`src/rtl/summ_complex_arbiter_pkg.sv`:
```
// Shared definitions for the complex-adder arbiter: default data width,
// a constant-foldable clog2 helper and the arbitration FSM state type.
package summ_complex_arbiter_pkg;

    localparam int unsigned DATA_W_DEF = 16;

    function automatic int unsigned clog2(input int unsigned value);
        int unsigned width;
        width = 0;
        while ((32'd1 << width) < value) begin
            width = width + 1;
        end
        return width;
    endfunction

    typedef enum logic {
        ST_IDLE  = 1'b0,
        ST_BURST = 1'b1
    } state_e;

endpackage

```
`src/rtl/summ_complex_arbiter_adder.sv`:
```
// Registered complex adder: one cycle latency, enable-gated, no reset.
// Wrap-around arithmetic, no saturation or carry out.
module summComplex
    import summ_complex_arbiter_pkg::*;
#(
    parameter int unsigned DATA_W = DATA_W_DEF
) (
    input  logic              clk,
    input  logic              en_i,
    input  logic [DATA_W-1:0] a_re_i,
    input  logic [DATA_W-1:0] a_im_i,
    input  logic [DATA_W-1:0] b_re_i,
    input  logic [DATA_W-1:0] b_im_i,
    output logic [DATA_W-1:0] sum_re_o,
    output logic [DATA_W-1:0] sum_im_o
);

    logic [DATA_W-1:0] sum_re_q;
    logic [DATA_W-1:0] sum_im_q;

    always_ff @(posedge clk) begin
        if (en_i) begin
            sum_re_q <= a_re_i + b_re_i;
            sum_im_q <= a_im_i + b_im_i;
        end
    end

    assign sum_re_o = sum_re_q;
    assign sum_im_o = sum_im_q;

endmodule

```
`src/rtl/summ_complex_arbiter.sv`:
```
// Packet-granular round-robin arbiter sharing one registered complex adder
// among NUM_REQ requesters; results carry owner ID and last flag.
module summ_complex_arbiter
    import summ_complex_arbiter_pkg::*;
#(
    parameter int unsigned NUM_REQ = 4,
    parameter int unsigned ID_W    = 2,
    parameter int unsigned DATA_W  = DATA_W_DEF
) (
    input  logic                      clk,
    input  logic                      rst_n,
    input  logic [NUM_REQ-1:0]        req_valid,
    input  logic [NUM_REQ-1:0]        req_last,
    input  logic [NUM_REQ*DATA_W-1:0] req_a_i,
    input  logic [NUM_REQ*DATA_W-1:0] req_a_q,
    input  logic [NUM_REQ*DATA_W-1:0] req_b_i,
    input  logic [NUM_REQ*DATA_W-1:0] req_b_q,
    output logic [NUM_REQ-1:0]        req_ready,
    output logic                      out_valid,
    output logic                      out_last,
    output logic [ID_W-1:0]           out_id,
    output logic [DATA_W-1:0]         out_i,
    output logic [DATA_W-1:0]         out_q,
    output logic                      busy
);

    state_e            state_q;
    logic [ID_W-1:0]   rr_ptr_q;
    logic [ID_W-1:0]   owner_q;
    logic              out_valid_q;
    logic              out_last_q;
    logic [ID_W-1:0]   out_id_q;
    logic              have_sum_q;

    logic [ID_W-1:0]   grant_d;
    logic [ID_W-1:0]   ptr_next_d;
    logic              own_valid;
    logic              own_last;
    logic              beat;
    logic [DATA_W-1:0] sel_a_re;
    logic [DATA_W-1:0] sel_a_im;
    logic [DATA_W-1:0] sel_b_re;
    logic [DATA_W-1:0] sel_b_im;
    logic [DATA_W-1:0] sum_re;
    logic [DATA_W-1:0] sum_im;

    // First requesting index at or after ptr, wrapping modulo NUM_REQ.
    function automatic logic [ID_W-1:0] rr_pick(input logic [NUM_REQ-1:0] valid,
                                                input logic [ID_W-1:0]    ptr);
        logic [ID_W-1:0] pick;
        logic            found;
        int unsigned     idx;
        pick  = '0;
        found = 1'b0;
        for (int unsigned i = 0; i < NUM_REQ; i++) begin
            idx = (32'(ptr) + i) % NUM_REQ;
            if (!found && valid[idx]) begin
                pick  = ID_W'(idx);
                found = 1'b1;
            end
        end
        return pick;
    endfunction

    assign grant_d    = rr_pick(req_valid, rr_ptr_q);
    assign ptr_next_d = (owner_q == ID_W'(NUM_REQ - 1)) ? '0 : owner_q + 1'b1;

    always_comb begin
        own_valid = 1'b0;
        own_last  = 1'b0;
        sel_a_re  = '0;
        sel_a_im  = '0;
        sel_b_re  = '0;
        sel_b_im  = '0;
        for (int unsigned k = 0; k < NUM_REQ; k++) begin
            if (owner_q == ID_W'(k)) begin
                own_valid = req_valid[k];
                own_last  = req_last[k];
                sel_a_re  = req_a_i[k*DATA_W +: DATA_W];
                sel_a_im  = req_a_q[k*DATA_W +: DATA_W];
                sel_b_re  = req_b_i[k*DATA_W +: DATA_W];
                sel_b_im  = req_b_q[k*DATA_W +: DATA_W];
            end
        end
    end

    assign beat = (state_q == ST_BURST) && own_valid;

    always_comb begin
        req_ready = '0;
        if (state_q == ST_BURST) begin
            for (int unsigned k = 0; k < NUM_REQ; k++) begin
                req_ready[k] = (owner_q == ID_W'(k));
            end
        end
    end

    always_ff @(posedge clk or negedge rst_n) begin
        if (!rst_n) begin
            state_q     <= ST_IDLE;
            rr_ptr_q    <= '0;
            owner_q     <= '0;
            out_valid_q <= 1'b0;
            out_last_q  <= 1'b0;
            out_id_q    <= '0;
            have_sum_q  <= 1'b0;
        end else begin
            out_valid_q <= beat;
            if (beat) begin
                out_last_q <= own_last;
                out_id_q   <= owner_q;
                have_sum_q <= 1'b1;
            end
            case (state_q)
                ST_IDLE: begin
                    if (|req_valid) begin
                        owner_q <= grant_d;
                        state_q <= ST_BURST;
                    end
                end
                ST_BURST: begin
                    if (beat && own_last) begin
                        rr_ptr_q <= ptr_next_d;
                        state_q  <= ST_IDLE;
                    end
                end
                default: state_q <= ST_IDLE;
            endcase
        end
    end

    summComplex #(
        .DATA_W (DATA_W)
    ) u_adder (
        .clk      (clk),
        .en_i     (beat),
        .a_re_i   (sel_a_re),
        .a_im_i   (sel_a_im),
        .b_re_i   (sel_b_re),
        .b_im_i   (sel_b_im),
        .sum_re_o (sum_re),
        .sum_im_o (sum_im)
    );

    // The adder has no reset; mask its output until a real result exists.
    assign out_i     = have_sum_q ? sum_re : '0;
    assign out_q     = have_sum_q ? sum_im : '0;
    assign out_valid = out_valid_q;
    assign out_last  = out_last_q;
    assign out_id    = out_id_q;
    assign busy      = (state_q == ST_BURST);

endmodule

```
`config.mk`:
```
export PLATFORM = asap7
export DESIGN_NAME = summ_complex_arbiter
export DESIGN_NICKNAME = d
export VERILOG_FILES = /design/src/rtl/summ_complex_arbiter_pkg.sv /design/src/rtl/summ_complex_arbiter_adder.sv /design/src/rtl/summ_complex_arbiter.sv
export SDC_FILE = /design/constraint.sdc
export NUM_CORES = 1
export LEC_CHECK = 0
export BUFFER_PORTS_ARGS = -buffer_cell BUFx4_ASAP7_75t_R
export CAP_MARGIN = 10
export CELL_PAD_IN_SITES_DETAIL_PLACEMENT = 0
export CELL_PAD_IN_SITES_GLOBAL_PLACEMENT = 1
export CORE_MARGIN = 0.5
export CORE_UTILIZATION = 34
export CORNER = WC
export DETAILED_ROUTE_END_ITERATION = 10
export PLACE_DENSITY = 0.78
export SYNTH_ARGS = -nofsm -noshare
export SYNTH_HDL_FRONTEND = slang
export SYNTH_SLANG_ARGS = --single-unit
```
`constraint.sdc`:
```
# times in ps, capacitances in fF
create_clock -name clk -period 730 [get_ports clk]
set_clock_uncertainty 10 [all_clocks]
set_input_delay 146 -clock clk [delete_from_list [all_inputs] [get_ports clk]]
set_output_delay 146 -clock clk [all_outputs]
set_load 2 [all_outputs]
```
# == Yosys cells after proc, flatten, opt, wreduce, memory -nomap -nowiden ==
# Cells that the tools add are included.
# totals
mem_bits_ro,0
in_bits,266
output_inout_bits,41
mem_count,0
word_cells,81
regBits,42
mem_bits_rw,0
latch_bits,0
# op_classes
order_cmp,4
eq_ne,3
n_bitwise,1
shifts,0
addsub,6
n_reduce_logical,12
n_mux,46
n_mul,0
div,0
# op_table
operator,count
two-way mux 16 bit,18
adder 16 bit,2
two-way mux 1 bit,17
"< comparator 2 x 3 -> 1 bit, second input constant",4
two-way mux 2 bit,5
binary-select mux 1 bit (select 2 bit),4
logical AND 1 bit,5
"adder 2 x 1 -> 2 bit, second input constant",2
"adder 2 bit, second input constant",2
"equality test 2 bit, second input constant",2
two-way mux 4 bit,1
AND reduction 2 bit,2
OR reduction 4 bit,1
zero test 1 bit,3
"equality test 2 x 1 -> 1 bit, second input constant",1
zero test 2 bit,1
one-hot mux 1 bit (2 select lines),1
NOT 1 bit,1

# == Logic depth before layout (Yosys ltp) ==
# Gate-level depths: netlist of the first run.
# logic_depth
word_depth,12
depth_mapped,15
depth_no_buf,11

# == Cells and area by module ==
# A second synthesis of the first run with hierarchy kept.
# hier_totals
hier_cells,921
area_unflattened_um2,97.044
# by_module_without_submodules
mod,n_inst,cells_each,seq_area_each_um2,area_each_um2
summ_complex_arbiter,1,546,3.791,50.695
summComplex,1,375,9.331,46.350

# == Worst setup path before layout of the first run ==
# No wires, ideal clock.
# synth_path
kind,register to register
start,reg owner_q[1]
end,reg u_adder.sum_im_q[12] (netlist: u_adder.sum_im_o[12])
setup_time_ps,29.9
arrival_time_ps,683.8
path_buffers,2
required_ps,690.1
synth_period_minus_slack_ps,723.8
stages_incl_launch_ff,14
setup_slack_ps,6.2
path_cell_list,DFFASRHQNx1 > INVx2 > BUFx3 > BUFx2 > OA211x2 > OR4x1 > INVx1 > FAx1 > AO221x1 > OA211x2 > OR4x1 > AO21x1 > OAI21x1 > AND4x2
# synth_via
elab_chain_len,6
word_cells_on_any_way,18
cone_classes,1 x add/sub; 3 x eq/ne; 12 x mux; 2 x reduce/logical
# synth_lines
element,line,text
from (decl),summ_complex_arbiter.sv:29,logic [ID_W-1:0] owner_q;
from (signal assigned),summ_complex_arbiter.sv:117,owner_q <= grant_d;
zero test 2 bit,summ_complex_arbiter.sv:76,if (owner_q == ID_W'(k)) begin
two-way mux 16 bit / two-way mux 1 bit (equally long branches) (4 in a row),summ_complex_arbiter.sv:76,
adder 16 bit / logical AND 1 bit (equally long branches),"summ_complex_arbiter_adder.sv:24, summ_complex_arbiter.sv:87",
to (signal assigned),summ_complex_arbiter_adder.sv:24,sum_im_q <= a_im_i + b_im_i;
to (decl),summ_complex_arbiter_adder.sv:19,logic [DATA_W-1:0] sum_im_q;
# Several ways; a longest one is shown, not always the timed one.
# A chain may end at the register's enable or synchronous reset.

# == Final worst setup path of the first run ==
# layout_path
start,reg owner_q[0]
end,reg u_adder.sum_re_q[9] (netlist: u_adder.sum_re_o[9])
# layout_via
elab_chain_len,6
word_cells_on_any_way,18
cone_classes,1 x add/sub; 3 x eq/ne; 12 x mux; 2 x reduce/logical
# layout_lines
element,line,text
zero test 2 bit,summ_complex_arbiter.sv:76,
two-way mux 16 bit / two-way mux 1 bit (equally long branches) (4 in a row),summ_complex_arbiter.sv:76,
adder 16 bit / logical AND 1 bit (equally long branches),"summ_complex_arbiter_adder.sv:23, summ_complex_arbiter.sv:87",
to (signal assigned),summ_complex_arbiter_adder.sv:23,sum_re_q <= a_re_i + b_re_i;
to (decl),summ_complex_arbiter_adder.sv:18,logic [DATA_W-1:0] sum_re_q;
# Several ways; a longest one is shown, not always the timed one.

==> metrics.cfg, run 1 <==
[run_status]
status = finished clean

[critical_path]
arrival_ps = 758
start_kind = register
end_kind = register
path_cells = BUFx6f -> BUFx6f -> NAND2x1 -> OA211x2 -> OR4x1 -> AO211x2 -> OA211x2 -> AO21x2 -> OA21x2 -> XOR2x2 -> OA21x2
crit_path_top_delay_cell = DFFASRHQNx1
path_buf_inv = 2
crit_type = reg2reg
crit_fanout = 58
cp.required_ps = 782
max_stage_delay_ps = 99
cp_top_family = compound AO/OA/AOI/OAI gates

[finish]
area_delta_synth_final_pct = 34.27
layout.nets = 1474
layout_commonest_cell = BUFx4
num_antenna_cells = 0
drive_gt1_frac = 0.5592
most-common-layout-cells = 311 x BUFx4, 127 x NAND2x1, 113 x INVx1
finalInstanceArea_sq_um = 134.4

[sta]
slew_headroom = 0.3999
setup_viol = 0
post-route-period-util = 0.9662
worstMarginPinSlew_ps = 192.0
drv_slew = 0
hold_viol = 0
grt_setup_unrepaired = false
finalCriticalPeriod_ps = 705.3
setup_tns_ps = 0
fmax_mhz = 1418

[grt]
grt_use_total = 0.1021
grt_pass1_wl_mm = 4.260
grt-ovfl-total = 0
grt_max_degree = 60
grt_pass1_vias = 8451

[placed_design]
placement.cell_area_sq_um = 133.2
routabilityCongestion = 0.5787
dp_hpwl_mm = 2.427
io_buffers = 306

[yosys]
ys_types = 43
yosysSeqAreaShare = 0.1311
synth.avg_cell_area_sq_um = 0.1096
netlist_area_sq_um = 100.1
synth_cells = 913
synthFlopType = DFFHQNx1
async_flop_share = 0.2381
ys_seq_elements = 42
ys_warn_count = 1

[floorplanning]
io_pins = 307
initial_core_util = 0.3438
die_w_um = 18.16
design.die.area_sq_um = 329.7
core_area_sq_um = 291.2
fp.dieH_um = 18.16
num_rows = 63

[clock_tree]
cts-root-buf = BUFx4
cts_hold_buf = 0
cts_buffer_depth = 2
clock_latency_ps = 84
htreeDepth = 2
clkSlewWorstSetupHoldPaths_ps = 40
cts.sinks = 42
numCtsBuffers = 5
cts_tree = done

[detailed_routing]
via_per_inst = 6.800
via_count = 9065
avgRoutedWirePerCell_um = 2.126
drtIter0Drc = 223
wl_m3_mm = 1.186
drc = 0
firstDrtPassIters = 4
wl_m4_um = 297
totalWireLength_mm = 2.834
wl_m2_mm = 1.181
ant_nets = 0

[flow_run]
drv_cap = 0

[min_path]
hold_path.class = in2async

## metal layers
metal,up-vias,part of all wire,track usage
M7,-,0,0
M2,4637,0.42,0.2497
M4,193,0.10,0.04160
M5,2,0.059,0.02979
M1,3695,-,-
M3,538,0.42,0.1815
M6,0,0,0
## synth_stat cells (2+ instances only)
| master | n | area, sq um |
|---|---|---|
| DFFASRHQNx1 | 10 | 3.791 |
| OAI21x1 | 30 | 3.499 |
| AO221x1 | 3 | 0.4374 |
| OA22x2 | 3 | 0.4374 |
| OR3x1 | 11 | 0.9623 |
| OA21x2 | 33 | 3.368 |
| BUFx6f | 3 | 0.4374 |
| AO22x1 | 2 | 0.2624 |
| OR2x2 | 48 | 4.199 |
| INVx1 | 114 | 4.986 |
| OR4x1 | 27 | 2.756 |
| OAI22x1 | 4 | 0.5832 |
| AO211x2 | 17 | 3.966 |
| AND3x1 | 6 | 0.5249 |
| DFFHQNx1 | 32 | 9.331 |
| NAND2x1 | 127 | 11.11 |
| FAx1 | 2 | 0.4082 |
| MAJx2 | 22 | 2.887 |
| AOI211x1 | 14 | 2.449 |
| OA211x2 | 111 | 12.95 |
| AOI21x1 | 9 | 1.050 |
| BUFx3 | 12 | 1.050 |
| AO21x1 | 50 | 4.374 |
| XOR2x2 | 15 | 2.406 |
| BUFx2 | 42 | 3.062 |
| AOI22x1 | 7 | 1.021 |
| AND2x2 | 33 | 2.887 |
| OA31x2 | 5 | 1.094 |
| BUFx4f | 3 | 0.3499 |
| XNOR2x2 | 35 | 5.613 |
| NOR2x1 | 71 | 6.211 |
## sequential cells by signal, indices dropped and copies added (netlist names)
signal / cells
u_adder.sum_im_o: 16
u_adder.sum_re_o: 16
out_id: 2
owner_q: 2
rr_ptr_q: 2
busy: 1
have_sum_q: 1
out_last: 1
out_valid: 1
## worst register-to-register path, stage delays in order, from the launching register on
cell and delay (ps):
DFFASRHQNx1 99, BUFx6f 47, BUFx6f 73, NAND2x1 42, OA211x2 60, OR4x1 84
AO211x2 45, OA211x2 48, AO21x2 48, OA21x2 48, XOR2x2 52, OA21x2 30
## per-stage QoR
step	std cells	hold slack, ps	setup slack [ps]	utilization
after floorplan	922	68.86	6.209	-
after global placement	1322	72.03	15.32	0.4576
after detailed placement	1322	74.77	7.360	0.4576
after CTS	1330	48.78	1.045	0.4602
after global routing	1333	47.65	0.8983	0.4616
final	1333	49.85	24.68	0.4616
## repair_timing
action                     in CTS  in global routing
setup buffers                   0                  3
setup endpoints to repair       0                  7
resized for setup               0                  1
## cell families after synthesis
| family | count (synthesis) | share of synthesized area |
|---|---|---|
| AO/OA/AOI/OAI | 291 | 0.3599 |
| flip-flops | 42 | 0.1311 |
| other | 1 | 0.0004369 |
| AND/OR/NAND/NOR | 327 | 0.2911 |
| XOR/XNOR | 51 | 0.08185 |
| buffers and inverters | 177 | 0.1027 |
| adder cells (fa/ha/maj) | 24 | 0.03292 |
## area by class of cell
class / instances / area, sq um
flip-flops and latches: 42 / 13.12
inverters: 116 / 5.147
multi-input cells: 693 / 76.68
clock inverters: 1 / 0.07290
clock buffers: 7 / 0.6998
well taps: 126 / 3.674
repair buffers: 338 / 34.58
fillers: 1628 / 156.8
tie cells: 10 / 0.4374
## final timing paths
check                      cells past startpoint  slack, ps                  end        from
setup / recovery                              11         25  u_adder.sum_re_o[9]  owner_q[0]
setup reg to reg                              11         25  u_adder.sum_re_o[9]  owner_q[0]
max in group asynchronous                      1        635            out_id[1]       rst_n
min in group clk                               1         74             out_last    out_last
hold reg to reg                                1         74             out_last    out_last
hold / removal                                 1         50          rr_ptr_q[0]       rst_n
Power of run 1 is left out: the tool's default activity adds up to more than one toggle a clock period on the data nets, which glitch-free logic cannot reach.
==> inputs of run 2 (changes only) <==
--- a/config.mk
+++ b/config.mk
@@ -12,6 +12,7 @@
 export CORE_MARGIN = 0.5
 export CORE_UTILIZATION = 34
 export CORNER = WC
+export CTS_BUF_LIST = BUFx4_ASAP7_75t_R BUFx8_ASAP7_75t_R BUFx16f_ASAP7_75t_R
 export DETAILED_ROUTE_END_ITERATION = 10
 export PLACE_DENSITY = 0.78
 export SYNTH_ARGS = -nofsm -noshare
==> metrics.cfg, run 2 (same netlist as run 1, synthesis figures left out) <==
[detailed_routing]
totalWireLength_mm = 2.833
wl_m3_mm = 1.187
via_count = 9092
ant_nets = 0
firstDrtPassIters = 4
drtIter0Drc = 194
avgRoutedWirePerCell_um = 2.125
via_per_inst = 6.821
wl_m4_um = 302
wl_m2_mm = 1.176
drc = 0

[finish]
most-common-layout-cells = 312 x BUFx4, 127 x NAND2x1, 113 x INVx1
num_antenna_cells = 0
drive_gt1_frac = 0.5592
fill_cells = 1631
layout.nets = 1474
area_delta_synth_final_pct = 34.36
layout_commonest_cell = BUFx4

[floorplanning]
design.die.area_sq_um = 329.7
initial_core_util = 0.3438
core_area_sq_um = 291.2
num_rows = 63
die_w_um = 18.16
io_pins = 307
fp.dieH_um = 18.16

[critical_path]
rr_startpoint = owner_q[0]
end_kind = register
crit_fanout = 58
r2r-end = u_adder.sum_re_o[9]
cp.required_ps = 783
r2r_cells = 11
crit_type = reg2reg
rrSetupSlack_ps = 24
arrival_ps = 758
start_kind = register

[grt]
grt_pass1_wl_mm = 4.256
busiest_layer = M2
grt_util_m2 = 0.2495
grt-ovfl-total = 0
grt_max_degree = 60
use_m3 = 0.1814
grt_pass1_vias = 8439
grt_util_m4 = 0.04160
grt_use_total = 0.1021

[sta]
setup_tns_ps = 0
fmax_mhz = 1417
hold_viol = 0
setup_viol = 0
hold_slack_ps = 50.07
grt_setup_unrepaired = false
slew_headroom = 0.4028
post-route-period-util = 0.9666
drv_slew = 0
finalCriticalPeriod_ps = 705.6
worstMarginPinSlew_ps = 191.1

[placed_design]
routabilityCongestion = 0.5787
io_buffers = 306
dp_hpwl_mm = 2.427

[clock_tree]
cts_buffer_depth = 2
clkSlewWorstSetupHoldPaths_ps = 40
cts_tree = done
cts-root-buf = BUFx4
clock_latency_ps = 83
htreeDepth = 2
cts.sinks = 42
numCtsBuffers = 5

[flow_run]
drv_cap = 0

[min_path]
hold_path.class = in2async

[run_status]
status = finished clean

## run 2: repair_timing
action	4_1_cts	5_1_grt
endpoints found under the setup margin	0	7
setup buffers	0	3
endpoints found under the hold margin	0	0
hold buffers	0	0
resized for setup	0	1
## run 2: layer usage
metal	up-vias	share of wire
M1	3695	-
M7	-	0
M3	553	0.42
M5	2	0.059
M2	4651	0.42
M4	191	0.11
M6	0	0
## run 2: worst max path at each step
stage | from | to | slack [ps] | depth (start not counted)
floorplan | owner_q[1] | u_adder.sum_im_o[12] | 6 | 13
global placement | req_b_q[0] | u_adder.sum_im_o[12] | 15 | 12
detailed placement | owner_q[1] | u_adder.sum_im_o[12] | 7 | 11
CTS | owner_q[1] | u_adder.sum_im_o[12] | 0.9 | 11
global route | owner_q[0] | u_adder.sum_re_o[8] | 0.9 | 13
finish | owner_q[0] | u_adder.sum_re_o[9] | 24 | 11
## run 2: final cells by class
class,instances,area (sq um),area share
Clock buffer,7,0.7873,0.005854
Clock inverter,1,0.07290,0.0005420
Inverter,116,5.147,0.03827
Multi-Input combinational cell,693,76.68,0.5701
Sequential cell,42,13.12,0.09756
Tap cell,126,3.674,0.02732
Tie cell,10,0.4374,0.003252
Timing Repair Buffer,338,34.58,0.2571
## run 2: critical path, cell delays in order (launching register included)
cell,delay [ps]
DFFASRHQNx1,99
BUFx6f,47
BUFx6f,71
NAND2x1,24
OA211x2,60
OR4x1,84
AO211x2,44
OA211x2,48
AO21x2,48
OA21x2,48
XOR2x2,52
OA21x2,30
## run 2: through the flow
| stage | setup slack [ps] | instances | instance area (sq um) | utilization |
|---|---|---|---|---|
| after floorplan | 6.209 | 922 | 100.5 | - |
| after global placement | 15.32 | 1322 | 133.2 | 0.4576 |
| after detailed placement | 7.360 | 1322 | 133.2 | 0.4576 |
| after CTS | 0.8526 | 1330 | 134.1 | 0.4605 |
| after global routing | 0.8983 | 1333 | 134.5 | 0.4619 |
| final | 24.39 | 1333 | 134.5 | 0.4619 |
Power of run 2 is left out for the same reason.
==> inputs of run 3 (changes only) <==
--- a/config.mk
+++ b/config.mk
@@ -9,12 +9,13 @@
 export CAP_MARGIN = 10
 export CELL_PAD_IN_SITES_DETAIL_PLACEMENT = 0
 export CELL_PAD_IN_SITES_GLOBAL_PLACEMENT = 1
-export CORE_MARGIN = 0.5
+export CORE_MARGIN = 1
 export CORE_UTILIZATION = 34
 export CORNER = WC
 export CTS_BUF_LIST = BUFx4_ASAP7_75t_R BUFx8_ASAP7_75t_R BUFx16f_ASAP7_75t_R
 export DETAILED_ROUTE_END_ITERATION = 10
 export PLACE_DENSITY = 0.78
+export RECOVER_POWER = 25
 export SYNTH_ARGS = -nofsm -noshare
 export SYNTH_HDL_FRONTEND = slang
 export SYNTH_SLANG_ARGS = --single-unit
==> constraint.sdc (replaced) <==
# times in ps, capacitances in fF
create_clock -name clk -period 730 [get_ports clk]
set_clock_uncertainty 10 [all_clocks]
set_input_delay 146 -clock clk [delete_from_list [all_inputs] [get_ports clk]]
set_output_delay 146 -clock clk [all_outputs]
set_load 10 [all_outputs]
==> metrics.cfg, run 3 (same netlist as run 1, synthesis figures left out) <==
[detailed_routing]
via_per_inst = 6.852
totalWireLength_mm = 2.987
avgRoutedWirePerCell_um = 2.232
via_count = 9168
drtIter0Drc = 194
ant_nets = 0
firstDrtPassIters = 4
wl_m4_um = 356
wl_m2_mm = 1.218
wl_m3_mm = 1.217
drc = 0

[critical_path]
worstSetupEndpoint = u_adder.sum_re_o[15]
r2r-end = u_adder.sum_re_o[15]
cp.required_ps = 782
path_cells = BUFx2 -> BUFx6f -> BUFx10 -> NAND2x1 -> OA211x2 -> NOR2x1 -> XNOR2x2 -> OR4x1 -> OA211x2 -> NAND2x1 -> AO21x1 -> AO31x2
max_stage_delay_ps = 107
crit_fanout = 55
rrSetupSlack_ps = 8
start_kind = register
r2r_cells = 12
arrival_ps = 775
rr_startpoint = owner_q[0]
startpoint = owner_q[0]
crit_type = reg2reg
crit_path_top_delay_cell = DFFASRHQNx1
end_kind = register

[finish]
fin_cells = 1338
area_delta_synth_final_pct = 34.98
drive_gt1_frac = 0.5619
fill_cells = 1631
layout.nets = 1479
num_antenna_cells = 0
most-common-layout-cells = 310 x BUFx4, 127 x NAND2x1, 113 x INVx1
layout_commonest_cell = BUFx4

[grt]
grt_pass1_vias = 8579
grt_use_total = 0.09612
grt_max_degree = 56
grt-ovfl-total = 0
grt_pass1_wl_mm = 4.493

[floorplanning]
initial_core_util = 0.3438
design.die.area_sq_um = 367.0
die_w_um = 19.16
fp.dieH_um = 19.16
io_pins = 307
num_rows = 63
core_area_sq_um = 291.2

[clock_tree]
cts.sinks = 42
cts_hold_buf = 0
cts_buffer_depth = 2
clkSlewWorstSetupHoldPaths_ps = 39
cts-root-buf = BUFx4
numCtsBuffers = 5
htreeDepth = 2
cts_tree = done
clock_latency_ps = 83

[sta]
worstMarginPinSlew_ps = 193.7
fmax_mhz = 1385
setup_viol = 0
drv_slew = 0
slew_headroom = 0.3948
grt_setup_unrepaired = true
hold_viol = 0
finalCriticalPeriod_ps = 722.3
post-route-period-util = 0.9894

[flow_run]
drv_cap = 0

[placed_design]
placed_cells = 1322
routabilityCongestion = 0.5750
dp_hpwl_mm = 2.558
io_buffers = 306

[min_path]
hold_path.class = in2async

[run_status]
status = finished clean

==> run 3: final cells by class <==
class	instances	area, sq um	share of cell area
clock buffers	6	0.6124	0.004532
well taps	126	3.674	0.02719
repair buffers	343	35.30	0.2612
flip-flops and latches	42	13.12	0.09711
clock inverters	2	0.1166	0.0008632
multi-input cells	693	76.69	0.5675
inverters	116	5.176	0.03830
tie cells	10	0.4374	0.003237
==> run 3: worst min-delay path by stage <==
stage / end / slack, ps
6_report: out_last / 49
5_1_grt: out_last / 47
4_1_cts: out_last / 49
3_5_place_dp: u_adder.sum_re_o[1] / 73
3_3_place_gp: u_adder.sum_re_o[1] / 72
2_1_floorplan: u_adder.sum_im_o[1] / 69
==> run 3: critical path, delay by kind of cell (launching register included) <==
family | cells | cell delay, ps
AO/OA/AOI/OAI | 4 | 184
XOR/XNOR | 1 | 77
buffers and inverters | 3 | 150
flip-flops | 1 | 107
AND/OR/NAND/NOR | 4 | 163
==> run 3: through the flow <==
step           utilization  TNS [ps]  instance area [sq um]  setup WS, ps  hold slack, ps
5_1_grt             0.4641    -49.36                  135.1        -11.48           46.70
2_1_floorplan            -         0                  100.5         6.209           68.86
6_report            0.4641         0                  135.1         7.739           49.14
3_5_place_dp        0.4574         0                  133.2         9.795           73.49
3_3_place_gp        0.4574         0                  133.2         11.68           71.80
4_1_cts             0.4599         0                  133.9         7.629           49.32
==> run 3: routing by layer <==
| metal | up-vias | GRT usage | share of wire |
|---|---|---|---|
| M5 | 0 | 0.03552 | 0.065 |
| M2 | 4733 | 0.2249 | 0.41 |
| M7 | - | 0 | 0 |
| M4 | 191 | 0.05078 | 0.12 |
| M1 | 3705 | - | - |
| M3 | 539 | 0.1638 | 0.41 |
| M6 | 0 | 0 | 0 |
==> run 3: timing repair <==
action                                  4_1_cts  5_1_grt
setup buffers                                 0        7
endpoints found under the setup margin        0        7
gates resized for setup                       0       21
Power of run 3 is left out for the same reason.
